File: src/rtl/i2c_reg_target.sv
// i2c_reg_target
//   Register-bank I2C target. Oversamples SCL/SDA on clk, detects START/STOP,
//   matches a 7-bit device address, accepts a register pointer, then either
//   writes data bytes into a local register file or returns register contents
//   to the master.
//
//   Optional build macro: I2C_TARGET_AUTOINC_EN
//     defined   - pointer advances (mod NUM_REGS) after every written byte and
//                 every ACKed read byte
//     undefined - pointer stays fixed for the whole frame
//
// Ports
//   clk, rst           system clock, synchronous active-high reset
//   scl                SCL from the master (sole clock driver)
//   sda_out/_en        master SDA data and drive enable (bus pulled up when _en=0)
//   sda_in             SDA as seen by the master (0 while target pulls low)
//   sda_oe             target is pulling SDA low
//   wr_pulse           one-clk strobe per register written over I2C
//   wr_addr, wr_data   index and data of the last I2C write
//   host_raddr/rdata   combinational local read port (0 when out of range)
//   busy               high from START to STOP
//
// State table
//   IDLE      | bus idle, waiting for START
//   ADDR      | shifting in address + r/w byte
//   ADDR_ACK  | driving ACK for matched address
//   REG       | shifting in register pointer
//   REG_ACK   | driving ACK for valid pointer
//   WDATA     | shifting in a write data byte
//   WDATA_ACK | driving ACK for a written byte
//   RDATA     | shifting out a read data byte
//   RDATA_ACK | sampling master ACK/NACK
//   IGNORE    | not addressed / NACKed, wait for START or STOP

module i2c_reg_target #(
  parameter logic [6:0] TARGET_ADDR = 7'h50,
  parameter int         NUM_REGS    = 16,
  parameter logic [7:0] RESET_VAL   = 8'h00
) (
  input  logic       clk,
  input  logic       rst,
  input  logic       scl,
  input  logic       sda_out,
  input  logic       sda_out_en,
  output logic       sda_in,
  output logic       sda_oe,
  output logic       wr_pulse,
  output logic [7:0] wr_addr,
  output logic [7:0] wr_data,
  input  logic [7:0] host_raddr,
  output logic [7:0] host_rdata,
  output logic       busy
);

  localparam int         PW    = $clog2(NUM_REGS);
  localparam logic [8:0] NREG9 = 9'(NUM_REGS);

  localparam logic [3:0] ST_IDLE      = 4'd0;
  localparam logic [3:0] ST_ADDR      = 4'd1;
  localparam logic [3:0] ST_ADDR_ACK  = 4'd2;
  localparam logic [3:0] ST_REG       = 4'd3;
  localparam logic [3:0] ST_REG_ACK   = 4'd4;
  localparam logic [3:0] ST_WDATA     = 4'd5;
  localparam logic [3:0] ST_WDATA_ACK = 4'd6;
  localparam logic [3:0] ST_RDATA     = 4'd7;
  localparam logic [3:0] ST_RDATA_ACK = 4'd8;
  localparam logic [3:0] ST_IGNORE    = 4'd9;

  logic          bus_sda;
  logic          scl_s1, scl_s2, scl_d;
  logic          sda_s1, sda_s2, sda_d;
  logic          scl_rise, scl_fall, start_det, stop_det;
  logic [3:0]    state;
  logic [3:0]    bit_cnt;
  logic [6:0]    shift;
  logic [7:0]    rx_byte;
  logic [PW-1:0] ptr;
  logic          rw;
  logic          acked;
  logic [7:0]    regs [NUM_REGS];

  // Only the master's contribution is synchronised, so the target's own
  // pull-down can never be mistaken for a START/STOP.
  assign bus_sda = sda_out_en ? sda_out : 1'b1;
  assign sda_in  = sda_oe ? 1'b0 : bus_sda;

  always_ff @(posedge clk) begin
    if (rst) begin
      scl_s1 <= 1'b1;
      scl_s2 <= 1'b1;
      scl_d  <= 1'b1;
      sda_s1 <= 1'b1;
      sda_s2 <= 1'b1;
      sda_d  <= 1'b1;
    end else begin
      scl_s1 <= scl;
      scl_s2 <= scl_s1;
      scl_d  <= scl_s2;
      sda_s1 <= bus_sda;
      sda_s2 <= sda_s1;
      sda_d  <= sda_s2;
    end
  end

  assign scl_rise  = scl_s2 & ~scl_d;
  assign scl_fall  = ~scl_s2 & scl_d;
  // SCL must be high on both sides of the SDA edge so an SDA change that
  // lands in the same sample as an SCL fall is not taken as START/STOP.
  assign start_det = scl_s2 & scl_d & sda_d & ~sda_s2;
  assign stop_det  = scl_s2 & scl_d & ~sda_d & sda_s2;

  assign rx_byte = {shift, sda_s2};

  function automatic logic [PW-1:0] ptr_next(input logic [PW-1:0] p);
`ifdef I2C_TARGET_AUTOINC_EN
    if (p == PW'(NUM_REGS - 1))
      return '0;
    else
      return p + PW'(1);
`else
    return p;
`endif
  endfunction

  always_ff @(posedge clk) begin
    if (rst) begin
      state    <= ST_IDLE;
      bit_cnt  <= 4'd0;
      shift    <= 7'd0;
      ptr      <= '0;
      rw       <= 1'b0;
      acked    <= 1'b0;
      sda_oe   <= 1'b0;
      wr_pulse <= 1'b0;
      wr_addr  <= 8'h00;
      wr_data  <= 8'h00;
      busy     <= 1'b0;
      for (int i = 0; i < NUM_REGS; i++)
        regs[i] <= RESET_VAL;
    end else begin
      wr_pulse <= 1'b0;
      if (start_det) begin
        state   <= ST_ADDR;
        bit_cnt <= 4'd0;
        sda_oe  <= 1'b0;
        busy    <= 1'b1;
      end else if (stop_det) begin
        state   <= ST_IDLE;
        bit_cnt <= 4'd0;
        sda_oe  <= 1'b0;
        busy    <= 1'b0;
      end else begin
        case (state)
          ST_IDLE: sda_oe <= 1'b0;

          ST_ADDR: if (scl_rise) begin
            shift <= rx_byte[6:0];
            if (bit_cnt == 4'd7) begin
              bit_cnt <= 4'd0;
              if (rx_byte[7:1] == TARGET_ADDR) begin
                rw    <= rx_byte[0];
                state <= ST_ADDR_ACK;
              end else begin
                state <= ST_IGNORE;
              end
            end else begin
              bit_cnt <= bit_cnt + 4'd1;
            end
          end

          // ACK phases: first falling edge (8th) starts the pull-down, the
          // second (9th) releases it and moves on.
          ST_ADDR_ACK: if (scl_fall) begin
            if (!sda_oe) begin
              sda_oe <= 1'b1;
            end else begin
              sda_oe  <= 1'b0;
              bit_cnt <= 4'd0;
              state   <= ST_REG;
            end
          end

          ST_REG: if (scl_rise) begin
            shift <= rx_byte[6:0];
            if (bit_cnt == 4'd7) begin
              bit_cnt <= 4'd0;
              if ({1'b0, rx_byte} < NREG9) begin
                ptr   <= rx_byte[PW-1:0];
                state <= ST_REG_ACK;
              end else begin
                state <= ST_IGNORE;
              end
            end else begin
              bit_cnt <= bit_cnt + 4'd1;
            end
          end

          ST_REG_ACK: if (scl_fall) begin
            if (!sda_oe) begin
              sda_oe <= 1'b1;
            end else begin
              bit_cnt <= 4'd0;
              if (rw) begin
                shift  <= regs[ptr][6:0];
                sda_oe <= ~regs[ptr][7];
                state  <= ST_RDATA;
              end else begin
                sda_oe <= 1'b0;
                state  <= ST_WDATA;
              end
            end
          end

          ST_WDATA: if (scl_rise) begin
            shift <= rx_byte[6:0];
            if (bit_cnt == 4'd7) begin
              bit_cnt   <= 4'd0;
              regs[ptr] <= rx_byte;
              wr_pulse  <= 1'b1;
              wr_addr   <= 8'(ptr);
              wr_data   <= rx_byte;
              state     <= ST_WDATA_ACK;
            end else begin
              bit_cnt <= bit_cnt + 4'd1;
            end
          end

          ST_WDATA_ACK: if (scl_fall) begin
            if (!sda_oe) begin
              sda_oe <= 1'b1;
            end else begin
              sda_oe <= 1'b0;
              ptr    <= ptr_next(ptr);
              state  <= ST_WDATA;
            end
          end

          // bit_cnt counts bits already clocked out; the falling edge after
          // the 8th releases SDA for the master's ACK/NACK.
          ST_RDATA: begin
            if (scl_rise) begin
              bit_cnt <= bit_cnt + 4'd1;
            end else if (scl_fall) begin
              if (bit_cnt == 4'd8) begin
                sda_oe  <= 1'b0;
                acked   <= 1'b0;
                bit_cnt <= 4'd0;
                state   <= ST_RDATA_ACK;
              end else begin
                shift  <= {shift[5:0], 1'b0};
                sda_oe <= ~shift[6];
              end
            end
          end

          // Next byte is only driven on the falling edge, never while SCL
          // is high.
          ST_RDATA_ACK: begin
            if (scl_rise) begin
              if (sda_s2) begin
                state <= ST_IGNORE;
              end else begin
                acked <= 1'b1;
                ptr   <= ptr_next(ptr);
              end
            end else if (scl_fall && acked) begin
              shift   <= regs[ptr][6:0];
              sda_oe  <= ~regs[ptr][7];
              bit_cnt <= 4'd0;
              state   <= ST_RDATA;
            end
          end

          ST_IGNORE: sda_oe <= 1'b0;

          default: begin
            state  <= ST_IDLE;
            sda_oe <= 1'b0;
          end
        endcase
      end
    end
  end

  always_comb begin
    host_rdata = 8'h00;
    if ({1'b0, host_raddr} < NREG9)
      host_rdata = regs[host_raddr[PW-1:0]];
  end

endmodule

File: config.mk
export PLATFORM = ihp-sg13g2
export DESIGN_NAME = i2c_reg_target
export DESIGN_NICKNAME = d
export VERILOG_FILES = /design/src/rtl/i2c_reg_target.sv
export SDC_FILE = /design/constraint.sdc
export NUM_CORES = 1
export LEC_CHECK = 0
export BUFFER_PORTS_ARGS = -buffer_cell sg13g2_buf_4
export CAP_MARGIN = 10
export CORE_ASPECT_RATIO = 0.8
export CORE_MARGIN = 20
export CORE_UTILIZATION = 62
export CTS_BUF_LIST = sg13g2_buf_16
export DETAILED_ROUTE_END_ITERATION = 7
export PLACE_DENSITY_LB_ADDON = 0.3
export SLEW_MARGIN = 15
export SYNTH_ARGS = -nofsm -noshare
export SYNTH_HDL_FRONTEND = slang
export SYNTH_SLANG_ARGS = --single-unit
File: constraint.sdc
create_clock -name clk -period 2.05 [get_ports clk]
set_input_delay 0.205 -clock clk [delete_from_list [all_inputs] [get_ports clk]]
set_output_delay 0.205 -clock clk [all_outputs]
set_load 0.01 [all_outputs]
==> flow_metrics.py, run 1 <==
metrics = {
    "route": {
        "firstDrtPassIters": 5,
        "dr_wl_metal4_um": 1690,
        "postRouteAntennaNets": 0,
        "dr_total_vias": 8517,
        "routed_via_density": 6.34,
        "wl_metal3_um": 17600,
        "wl_metal2_um": 20200,
        "wl_per_cell_um": 29.6,
        "drtIter0Drc": 709,
        "drc_errors": 0,
        "routed_wl_um": 39700,
    },
    "finish": {
        "ff_latch_area_mm2": 0.00852,
        "fin_nets": 1344,
        "design_area_mm2": 0.0224,
        "areaGrowthSynthToFinish_pct": 21.1,
        "instances_no_fill": 1343,
        "multiInputGateArea_mm2": 0.00875,
        "diodes": 0,
        "fillers": 1151,
        "drive_gt1_frac": 0.0841,
    },
    "die": {
        "die_w_um": 233,
        "row_count": 40,
        "dieArea_mm2": 0.0453,
        "core_mm2": 0.0291,
        "well_tap_count": 0,
        "start_util": 0.635,
        "fp.dieH_um": 194,
        "ioPinCount": 41,
    },
    "timing": {
        "fin_crit_sh": 0.887,
        "drv_fanout": 1,
        "finalCriticalPeriod_ps": 1820,
        "tightest_slew_ps": 372,
        "drv_slew": 0,
        "rsz0062_at_grt": "false",
        "finalClockSkew_ps": 4.10,
        "slew_headroom": 0.852,
        "fin_setup_tns_ps": 0,
        "setup_viol": 0,
        "fmax_mhz": 550,
        "worst_slack_ps": 233,
        "hold_violations": 0,
    },
    "synthesis": {
        "ys_top_cells_by_area": "dfrbpq_1 46%, mux4_1 14%, nand2_1 12%",
        "synth-seq-cells": 174,
        "synth.most_common_cell": "nand2_1",
        "yosysSeqAreaShare": 0.461,
        "syn_avg_cell_area_um2": 17.5,
        "synthTopCellsByCount": "305 x nand2_1, 174 x dfrbpq_1, 151 x o21ai_1, 72 x buf_1, 70 x mux4_1",
        "syn_inst": 1053,
        "synth_top_cell_by_area": "dfrbpq_1",
        "ys_types": 36,
        "synth_ff_type": "dfrbpq_1",
        "synth_area_mm2": 0.0185,
        "yosys.area.top_type_share": 0.461,
        "ys_warn_count": 1,
    },
    "clocking": {
        "cts_post_setup_buffers_inserted": 0,
        "htreeDepth": 5,
        "cts_resized": 0,
        "clock_sinks": 174,
        "path_clk_slew_ps": 20,
        "cts_tree": "done",
        "cts-hold-fix-buffers": 0,
        "clock_latency_ps": 290,
        "cts_buffer_depth": 3,
        "clockRootBuffer": "buf_16",
        "cts_buffers": 49,
    },
    "worst_setup_path": {
        "critical_path_class": "reg -> reg",
        "critPathRequiredTime_ps": 2210,
        "crit_arrival_ps": 1970,
        "end_kind": "register",
        "path_max_fanout": 8,
        "start_kind": "register",
    },
    "grt": {
        "grt_start_max_net_pins": 17,
        "grt_pass1_vias": 8493,
        "grt_first_pass_wirelength_um": 60600,
        "antenna_found_initial": 0,
        "gr-usage-all-layers": 0.116,
        "grt_overflow": 0,
    },
    "min_path": {
        "min_path_type": "in -> reg",
    },
    "placed_design": {
        "dp_hpwl_um": 28800,
        "placed_area_mm2": 0.0201,
        "io_buffer_count": 36,
        "placedCellCount": 1280,
        "routabilityCongestion": 0.508,
        "place_ws_ps": 282,
    },
    "run_status": {
        "status": "complete, but fails checks",
        "failed_checks": "max-fanout violations",
    },
    "pwr": {
        "leakagePower_nw": 579,
        "total_power_mw": 10.4,
        "powerDensity_mw_per_mm2": 464,
        "vdd_drop_max_mv": 9.47,
    },
    "flow_run": {
        "cap_violations": 0,
    },
}
cell type report:
class / count / share of cell area
Clock buffer: 49 / 0.0994
Clock inverter: 14 / 0.00341
Inverter: 12 / 0.00300
Multi-Input combinational cell: 756 / 0.391
Sequential cell: 174 / 0.381
Tie cell: 178 / 0.0577
Timing Repair Buffer: 160 / 0.0646
flip-flops by register name (all words and copies together) (netlist names), named ones only:
name and flops:
wr_addr 4, busy 1, acked 1, scl_s2 1, state 4, sda_d 1
regs 128, wr_data 8, sda_s1 1, scl_d 1, sda_oe 1, wr_pulse 1
sda_s2 1, ptr 4, bit_cnt 4, scl_s1 1, rw 1, shift 7
cells in the final DEF (no fill, tap or decap), drive strengths merged, types with 4 or more instances in the layout:
master and instances:
nor2 33, or2 12, inv 26, nor4 8, nand4 5, nor3 25, a21oi 44, nor2b 24
mux4 70, or4 6, buf 209, mux2 16, o21ai 151, or3 4, a22oi 6, nand2 309
tiehi 174, dfrbpq 174, nand2b 12, nand3 9, and2 4, a221oi 11, tielo 4
metal layers:
layer	GRT usage	share of wire	vias to the layer above
Metal5	0.000836	0.0041	-
Metal4	0.00368	0.042	12
Metal2	0.291	0.51	3936
Metal3	0.183	0.44	307
Metal1	-	-	4262
path summary, 6_finish.rpt:
kind | cells past startpoint | slack, ps | start | end
min reg2reg | 1 | 280 | sda_s1 | sda_s2
max | 7 | 230 | state[2] | regs[14][5]
max reg2reg | 7 | 230 | state[2] | regs[14][5]
min | 2 | 80 | rst | shift[4]
power breakdown:
part	internal [mW]	switching [mW]
sequential	4.67	0.0814
combinational	0.301	0.496
clock	3.48	1.34
total	8.46	1.92
critical path: stages, from the launching register on:
cell      delay (ps)
dfrbpq_1         260
nor2b_1          340
nand4_1          210
buf_1            230
nor3_2           340
buf_1            200
nand2_1           70
o21ai_1           40
cells by family after synthesis:
logic type | after synthesis | share of synthesized area
AND/OR/NAND/NOR | 457 | 0.205
AO/OA/AOI/OAI | 212 | 0.108
flip-flops | 174 | 0.461
buffers and inverters | 121 | 0.0643
multiplexers | 86 | 0.160
other | 2 | 0.000786
XOR/XNOR | 1 | 0.000786
metrics by stage:
step | util | hold WS [ps]
floorplan | - | 266
global placement | 0.690 | 269
detailed placement | 0.690 | 273
CTS | 0.769 | 67.0
global route | 0.769 | 65.6
finish | 0.769 | 81.6
Note: power is estimated with default switching activity, not from simulation.
==> run 2: changes to the inputs <==
--- a/config.mk
+++ b/config.mk
@@ -12,6 +12,7 @@
 export CORE_UTILIZATION = 62
 export CTS_BUF_LIST = sg13g2_buf_16
 export DETAILED_ROUTE_END_ITERATION = 7
+export HOLD_SLACK_MARGIN = 0.08
 export PLACE_DENSITY_LB_ADDON = 0.3
 export SLEW_MARGIN = 15
 export SYNTH_ARGS = -nofsm -noshare
==> constraint.sdc (replaced) <==
create_clock -name clk -period 1.85 [get_ports clk]
set_input_delay 0.185 -clock clk [delete_from_list [all_inputs] [get_ports clk]]
set_output_delay 0.185 -clock clk [all_outputs]
set_load 0.01 [all_outputs]
==> flow_metrics.py, run 2 (synthesis gave the netlist of run 1 again) <==
metrics = {
    "run_status": {
        "status": "complete, but fails checks",
        "failed_checks": "max-fanout violations",
    },
    "pwr": {
        "total_power_mw": 11.5,
        "leakagePower_nw": 573,
        "vdd_drop_max_mv": 11.0,
        "powerDensity_mw_per_mm2": 511,
    },
    "timing": {
        "fin_setup_tns_ps": 0,
        "finalCriticalPeriod_ps": 1760,
        "drv_fanout": 1,
        "finalClockSkew_ps": 8.72,
        "rsz0062_at_grt": "false",
        "drv_slew": 0,
        "setup_viol": 0,
        "slew_headroom": 0.857,
        "fmax_mhz": 567,
        "fin_crit_sh": 0.953,
        "hold_violations": 0,
        "tightest_slew_ps": 357,
    },
    "worst_setup_path": {
        "start_kind": "register",
        "critical_path_class": "reg -> reg",
        "end_kind": "register",
        "crit_arrival_ps": 1910,
        "path_max_fanout": 8,
        "critPathRequiredTime_ps": 2000,
    },
    "clocking": {
        "path_clk_slew_ps": 20,
        "cts_buffer_depth": 3,
        "clockRootBuffer": "buf_16",
        "cts_buffers": 49,
        "clock_sinks": 174,
        "htreeDepth": 5,
        "clock_latency_ps": 290,
        "cts_tree": "done",
    },
    "finish": {
        "drive_gt1_frac": 0.0952,
        "design_area_mm2": 0.0225,
        "diodes": 0,
        "largest_register": "regs",
        "largest_reg_flops": 128,
        "final_common_cell": "nand2_1",
        "areaGrowthSynthToFinish_pct": 22.0,
        "most-common-layout-cells": "305 x nand2_1, 174 x dfrbpq_1, 174 x tiehi",
        "fin_nets": 1356,
        "largest_registers": "regs (128), wr_data (8), shift (7)",
    },
    "die": {
        "dieArea_mm2": 0.0453,
        "row_count": 40,
        "die_w_um": 233,
        "start_util": 0.635,
        "core_mm2": 0.0291,
        "ioPinCount": 41,
        "well_tap_count": 0,
        "fp.dieH_um": 194,
    },
    "route": {
        "drtIter0Drc": 589,
        "drc_errors": 0,
        "dr_total_vias": 8538,
        "routed_via_density": 6.30,
        "postRouteAntennaNets": 0,
        "routed_wl_um": 39400,
        "wl_per_cell_um": 29.1,
        "firstDrtPassIters": 5,
    },
    "min_path": {
        "min_path_type": "in -> reg",
    },
    "grt": {
        "grt_start_max_net_pins": 17,
        "gr-usage-all-layers": 0.116,
        "grt_first_pass_wirelength_um": 60000,
        "antenna_found_initial": 0,
        "grt_overflow": 0,
        "grt_pass1_vias": 8535,
    },
    "placed_design": {
        "io_buffer_count": 36,
        "dp_hpwl_um": 28800,
        "placed_area_mm2": 0.0202,
        "routabilityCongestion": 0.506,
    },
    "flow_run": {
        "cap_violations": 0,
    },
}
-- run 2: changes by cell type in the layout (fill, tap and decap cells not counted), sizes merged --
cell | previous run | this run
dlygate4sd3 | 0 | 3
buf | 209 | 218
-- run 2: metrics by stage --
stage                     instances  hold WS (ps)  setup slack (ps)  utilization
final                          1355           124              86.0        0.775
after global routing           1355          98.3              14.9        0.775
after global placement         1284           272               187        0.692
after floorplan                1229           266               324            -
after detailed placement       1284           278              92.7        0.692
after CTS                      1350           108              68.8        0.773
-- run 2: final cells by class --
type,count,area [um^2]
inverters,12,67.1
repair buffers,172,1610
flip-flops and latches,174,8520
multi-input cells,756,8750
fillers,1157,6560
clock inverters,14,76.2
tie cells,178,1290
clock buffers,49,2220
-- run 2: metal layers --
| layer | GRT usage | vias to the layer above | routed length [um] |
|---|---|---|---|
| Metal5 | 0 | - | 43 |
| Metal4 | 0.00319 | 7 | 1990 |
| Metal2 | 0.289 | 3939 | 19900 |
| Metal3 | 0.184 | 316 | 17500 |
| Metal1 | - | 4276 | - |
-- run 2: what timing repair did --
action	in CTS	in global routing
hold buffers	3	0
endpoints found under the setup margin	0	9
gates resized for setup	0	1
setup buffers	0	5
hold endpoints to repair	3	0
-- run 2: critical path, stage by stage, from the launching register on --
cell,delay [ps]
dfrbpq_1,250
nor2b_2,180
nand4_1,160
or4_1,350
nor4_2,220
buf_1,270
nand2_1,130
o21ai_1,70
-- run 2: report_power, final --
group	switching (mW)	total [mW]	internal (mW)
Clock	1.50	5.36	3.86
Combinational	0.566	0.915	0.349
Sequential	0.0684	5.25	5.18
Total	2.13	11.5	9.39
-- run 2: path summary, 6_finish.rpt --
path | slack (ps) | end | cells after the start | from
max | 90 | regs[0][3] | 7 | state[0]
min | 120 | sda_s1 | 3 | sda_out_en
max reg2reg | 90 | regs[0][3] | 7 | state[0]
min reg2reg | 290 | scl_s2 | 1 | scl_s1
==> run 3: changes to the inputs <==
--- a/config.mk
+++ b/config.mk
@@ -9,7 +9,7 @@
 export CAP_MARGIN = 10
 export CORE_ASPECT_RATIO = 0.8
 export CORE_MARGIN = 20
-export CORE_UTILIZATION = 62
+export CORE_UTILIZATION = 56
 export CTS_BUF_LIST = sg13g2_buf_16
 export DETAILED_ROUTE_END_ITERATION = 7
 export HOLD_SLACK_MARGIN = 0.08
==> constraint.sdc (replaced) <==
create_clock -name clk -period 1.5 [get_ports clk]
set_input_delay 0.15 -clock clk [delete_from_list [all_inputs] [get_ports clk]]
set_output_delay 0.15 -clock clk [all_outputs]
set_load 0.01 [all_outputs]
==> flow_metrics.py, run 3 (synthesis gave the netlist of run 1 again) <==
metrics = {
    "finish": {
        "largest_registers": "regs (128), wr_data (8), shift (7)",
        "largest_reg_flops": 128,
        "fillers": 1389,
        "largest_register": "regs",
        "instances_no_fill": 1401,
        "most-common-layout-cells": "304 x nand2_1, 174 x tiehi, 172 x dfrbpq_1",
        "drive_gt1_frac": 0.129,
        "design_area_mm2": 0.0232,
        "final_common_cell": "nand2_1",
        "areaGrowthSynthToFinish_pct": 25.4,
        "diodes": 0,
        "fin_nets": 1401,
    },
    "worst_setup_path": {
        "end_kind": "register",
        "r2r_slack_ps": 50,
        "crit_arrival_ps": 1610,
        "rr_worst_depth": 8,
        "critPathRequiredTime_ps": 1650,
        "start_kind": "register",
        "critical_path_class": "reg -> reg",
        "rr_endpoint": "regs[3][3]",
        "r2r-start": "state[2]",
        "path_max_fanout": 8,
    },
    "die": {
        "fp.dieH_um": 202,
        "well_tap_count": 0,
        "ioPinCount": 41,
        "die_w_um": 243,
        "core_mm2": 0.0322,
        "row_count": 42,
        "dieArea_mm2": 0.0492,
        "start_util": 0.574,
    },
    "placed_design": {
        "dp_hpwl_um": 29700,
        "placedCellCount": 1321,
        "placed_area_mm2": 0.0206,
        "io_buffer_count": 36,
        "routabilityCongestion": 0.482,
    },
    "grt": {
        "grt_pass1_vias": 8553,
        "gr-usage-all-layers": 0.105,
        "grt_first_pass_wirelength_um": 60200,
        "grt_start_max_net_pins": 17,
        "grt_overflow": 0,
        "antenna_found_initial": 0,
    },
    "pwr": {
        "p_seq_frac": 0.452,
        "p_sw_frac": 0.185,
        "leakagePower_nw": 729,
        "clkPwrFrac": 0.462,
        "switchingPower_mw": 2.64,
        "powerDensity_mw_per_mm2": 617,
        "combPwrFrac": 0.086,
        "vdd_drop_max_mv": 22.8,
        "intPower_mw": 11.6,
    },
    "route": {
        "drtIter0Drc": 552,
        "drc_errors": 0,
        "routed_via_density": 6.21,
        "firstDrtPassIters": 5,
        "dr_total_vias": 8700,
        "postRouteAntennaNets": 0,
        "routed_wl_um": 40000,
        "wl_per_cell_um": 28.5,
    },
    "timing": {
        "hold_violations": 0,
        "fmax_mhz": 688,
        "slew_headroom": 0.883,
        "drv_fanout": 1,
        "finalClockSkew_ps": 4.42,
        "rsz0062_at_grt": "true",
        "drv_slew": 0,
        "setup_viol": 0,
        "finalCriticalPeriod_ps": 1450,
        "tightest_slew_ps": 292,
        "fin_setup_tns_ps": 0,
        "fin_crit_sh": 0.969,
    },
    "run_status": {
        "status": "complete, but fails checks",
        "failed_checks": "max-fanout violations",
    },
    "min_path": {
        "hold_depth": 1,
        "holdPathEnd": "scl_s2",
        "min_path_type": "reg -> reg",
        "hp-start": "scl_s1",
    },
    "clocking": {
        "clock_sinks": 174,
        "clockRootBuffer": "buf_16",
        "cts_buffers": 49,
        "path_clk_slew_ps": 20,
        "htreeDepth": 5,
        "clock_latency_ps": 290,
        "cts_buffer_depth": 3,
        "cts_tree": "done",
    },
    "flow_run": {
        "cap_violations": 0,
    },
}
==> run 3: changes by cell type in the layout (fill, tap and decap cells not counted), sizes merged <==
cell,before,now
inv,26,27
buf,218,262
dlygate4sd3,3,4
==> run 3: layout make-up <==
type	count	area (um^2)	area share
Multi-Input combinational cell	756	8770	0.378
Sequential cell	174	8530	0.368
Clock buffer	49	2220	0.0960
Timing Repair Buffer	217	2200	0.0950
Tie cell	178	1290	0.0558
Clock inverter	15	81.6	0.00353
Inverter	12	68.9	0.00298
==> run 3: how the worst max path moves through the flow <==
stage,startpoint,endpoint,depth (start not counted)
after floorplan,scl_s2,regs[2][6],11
after CTS,bit_cnt[1],regs[9][1],8
after global placement,bit_cnt[1],regs[4][1],8
after global routing,bit_cnt[2],regs[8][1],8
final,state[2],regs[3][3],8
after detailed placement,bit_cnt[1],regs[14][2],8
==> run 3: power by group through the flow <==
stage	combinational (mW)	clock (mW)	sequential, mW
floorplan	0.866	0	6.46
global placement	1.14	0	6.50
detailed placement	1.16	0	6.50
CTS	1.18	6.60	6.45
global route	1.32	6.81	6.47
finish	1.23	6.59	6.46
==> run 3: worst max-delay path: stages (launching register included) <==
cell and delay, ps:
dfrbpq_1 230, buf_2 130, nand2_1 110, or4_1 210, buf_4 120, nor3_2 130
buf_1 250, nand2_1 100, o21ai_1 50
==> run 3: what timing repair did <==
action                     in CTS  in global routing
hold endpoints to repair        5                  0
resized for setup               5                 32
pin swaps                       1                 13
setup endpoints to repair      14                119
hold buffers                    4                  0
setup buffers                   4                 10
==> run 3: per-stage QoR <==
step           hold WS, ps  worst slack [ps]  power (mW)  utilization
6_report               294              45.8        14.3        0.720
5_1_grt                301             -20.7        14.6        0.720
4_1_cts                296             0.979        14.2        0.715
3_5_place_dp           281             -28.9        7.66        0.639
3_3_place_gp           275              19.3        7.63        0.639
2_1_floorplan          255            0.0288        7.33            -
==> run 3: routing by layer <==
metal | up-vias | routed length (um) | GRT usage
Metal1 | 4384 | - | -
Metal3 | 263 | 18100 | 0.176
Metal2 | 4051 | 20400 | 0.251
Metal5 | - | 2 | 0
Metal4 | 2 | 1390 | 0.000697
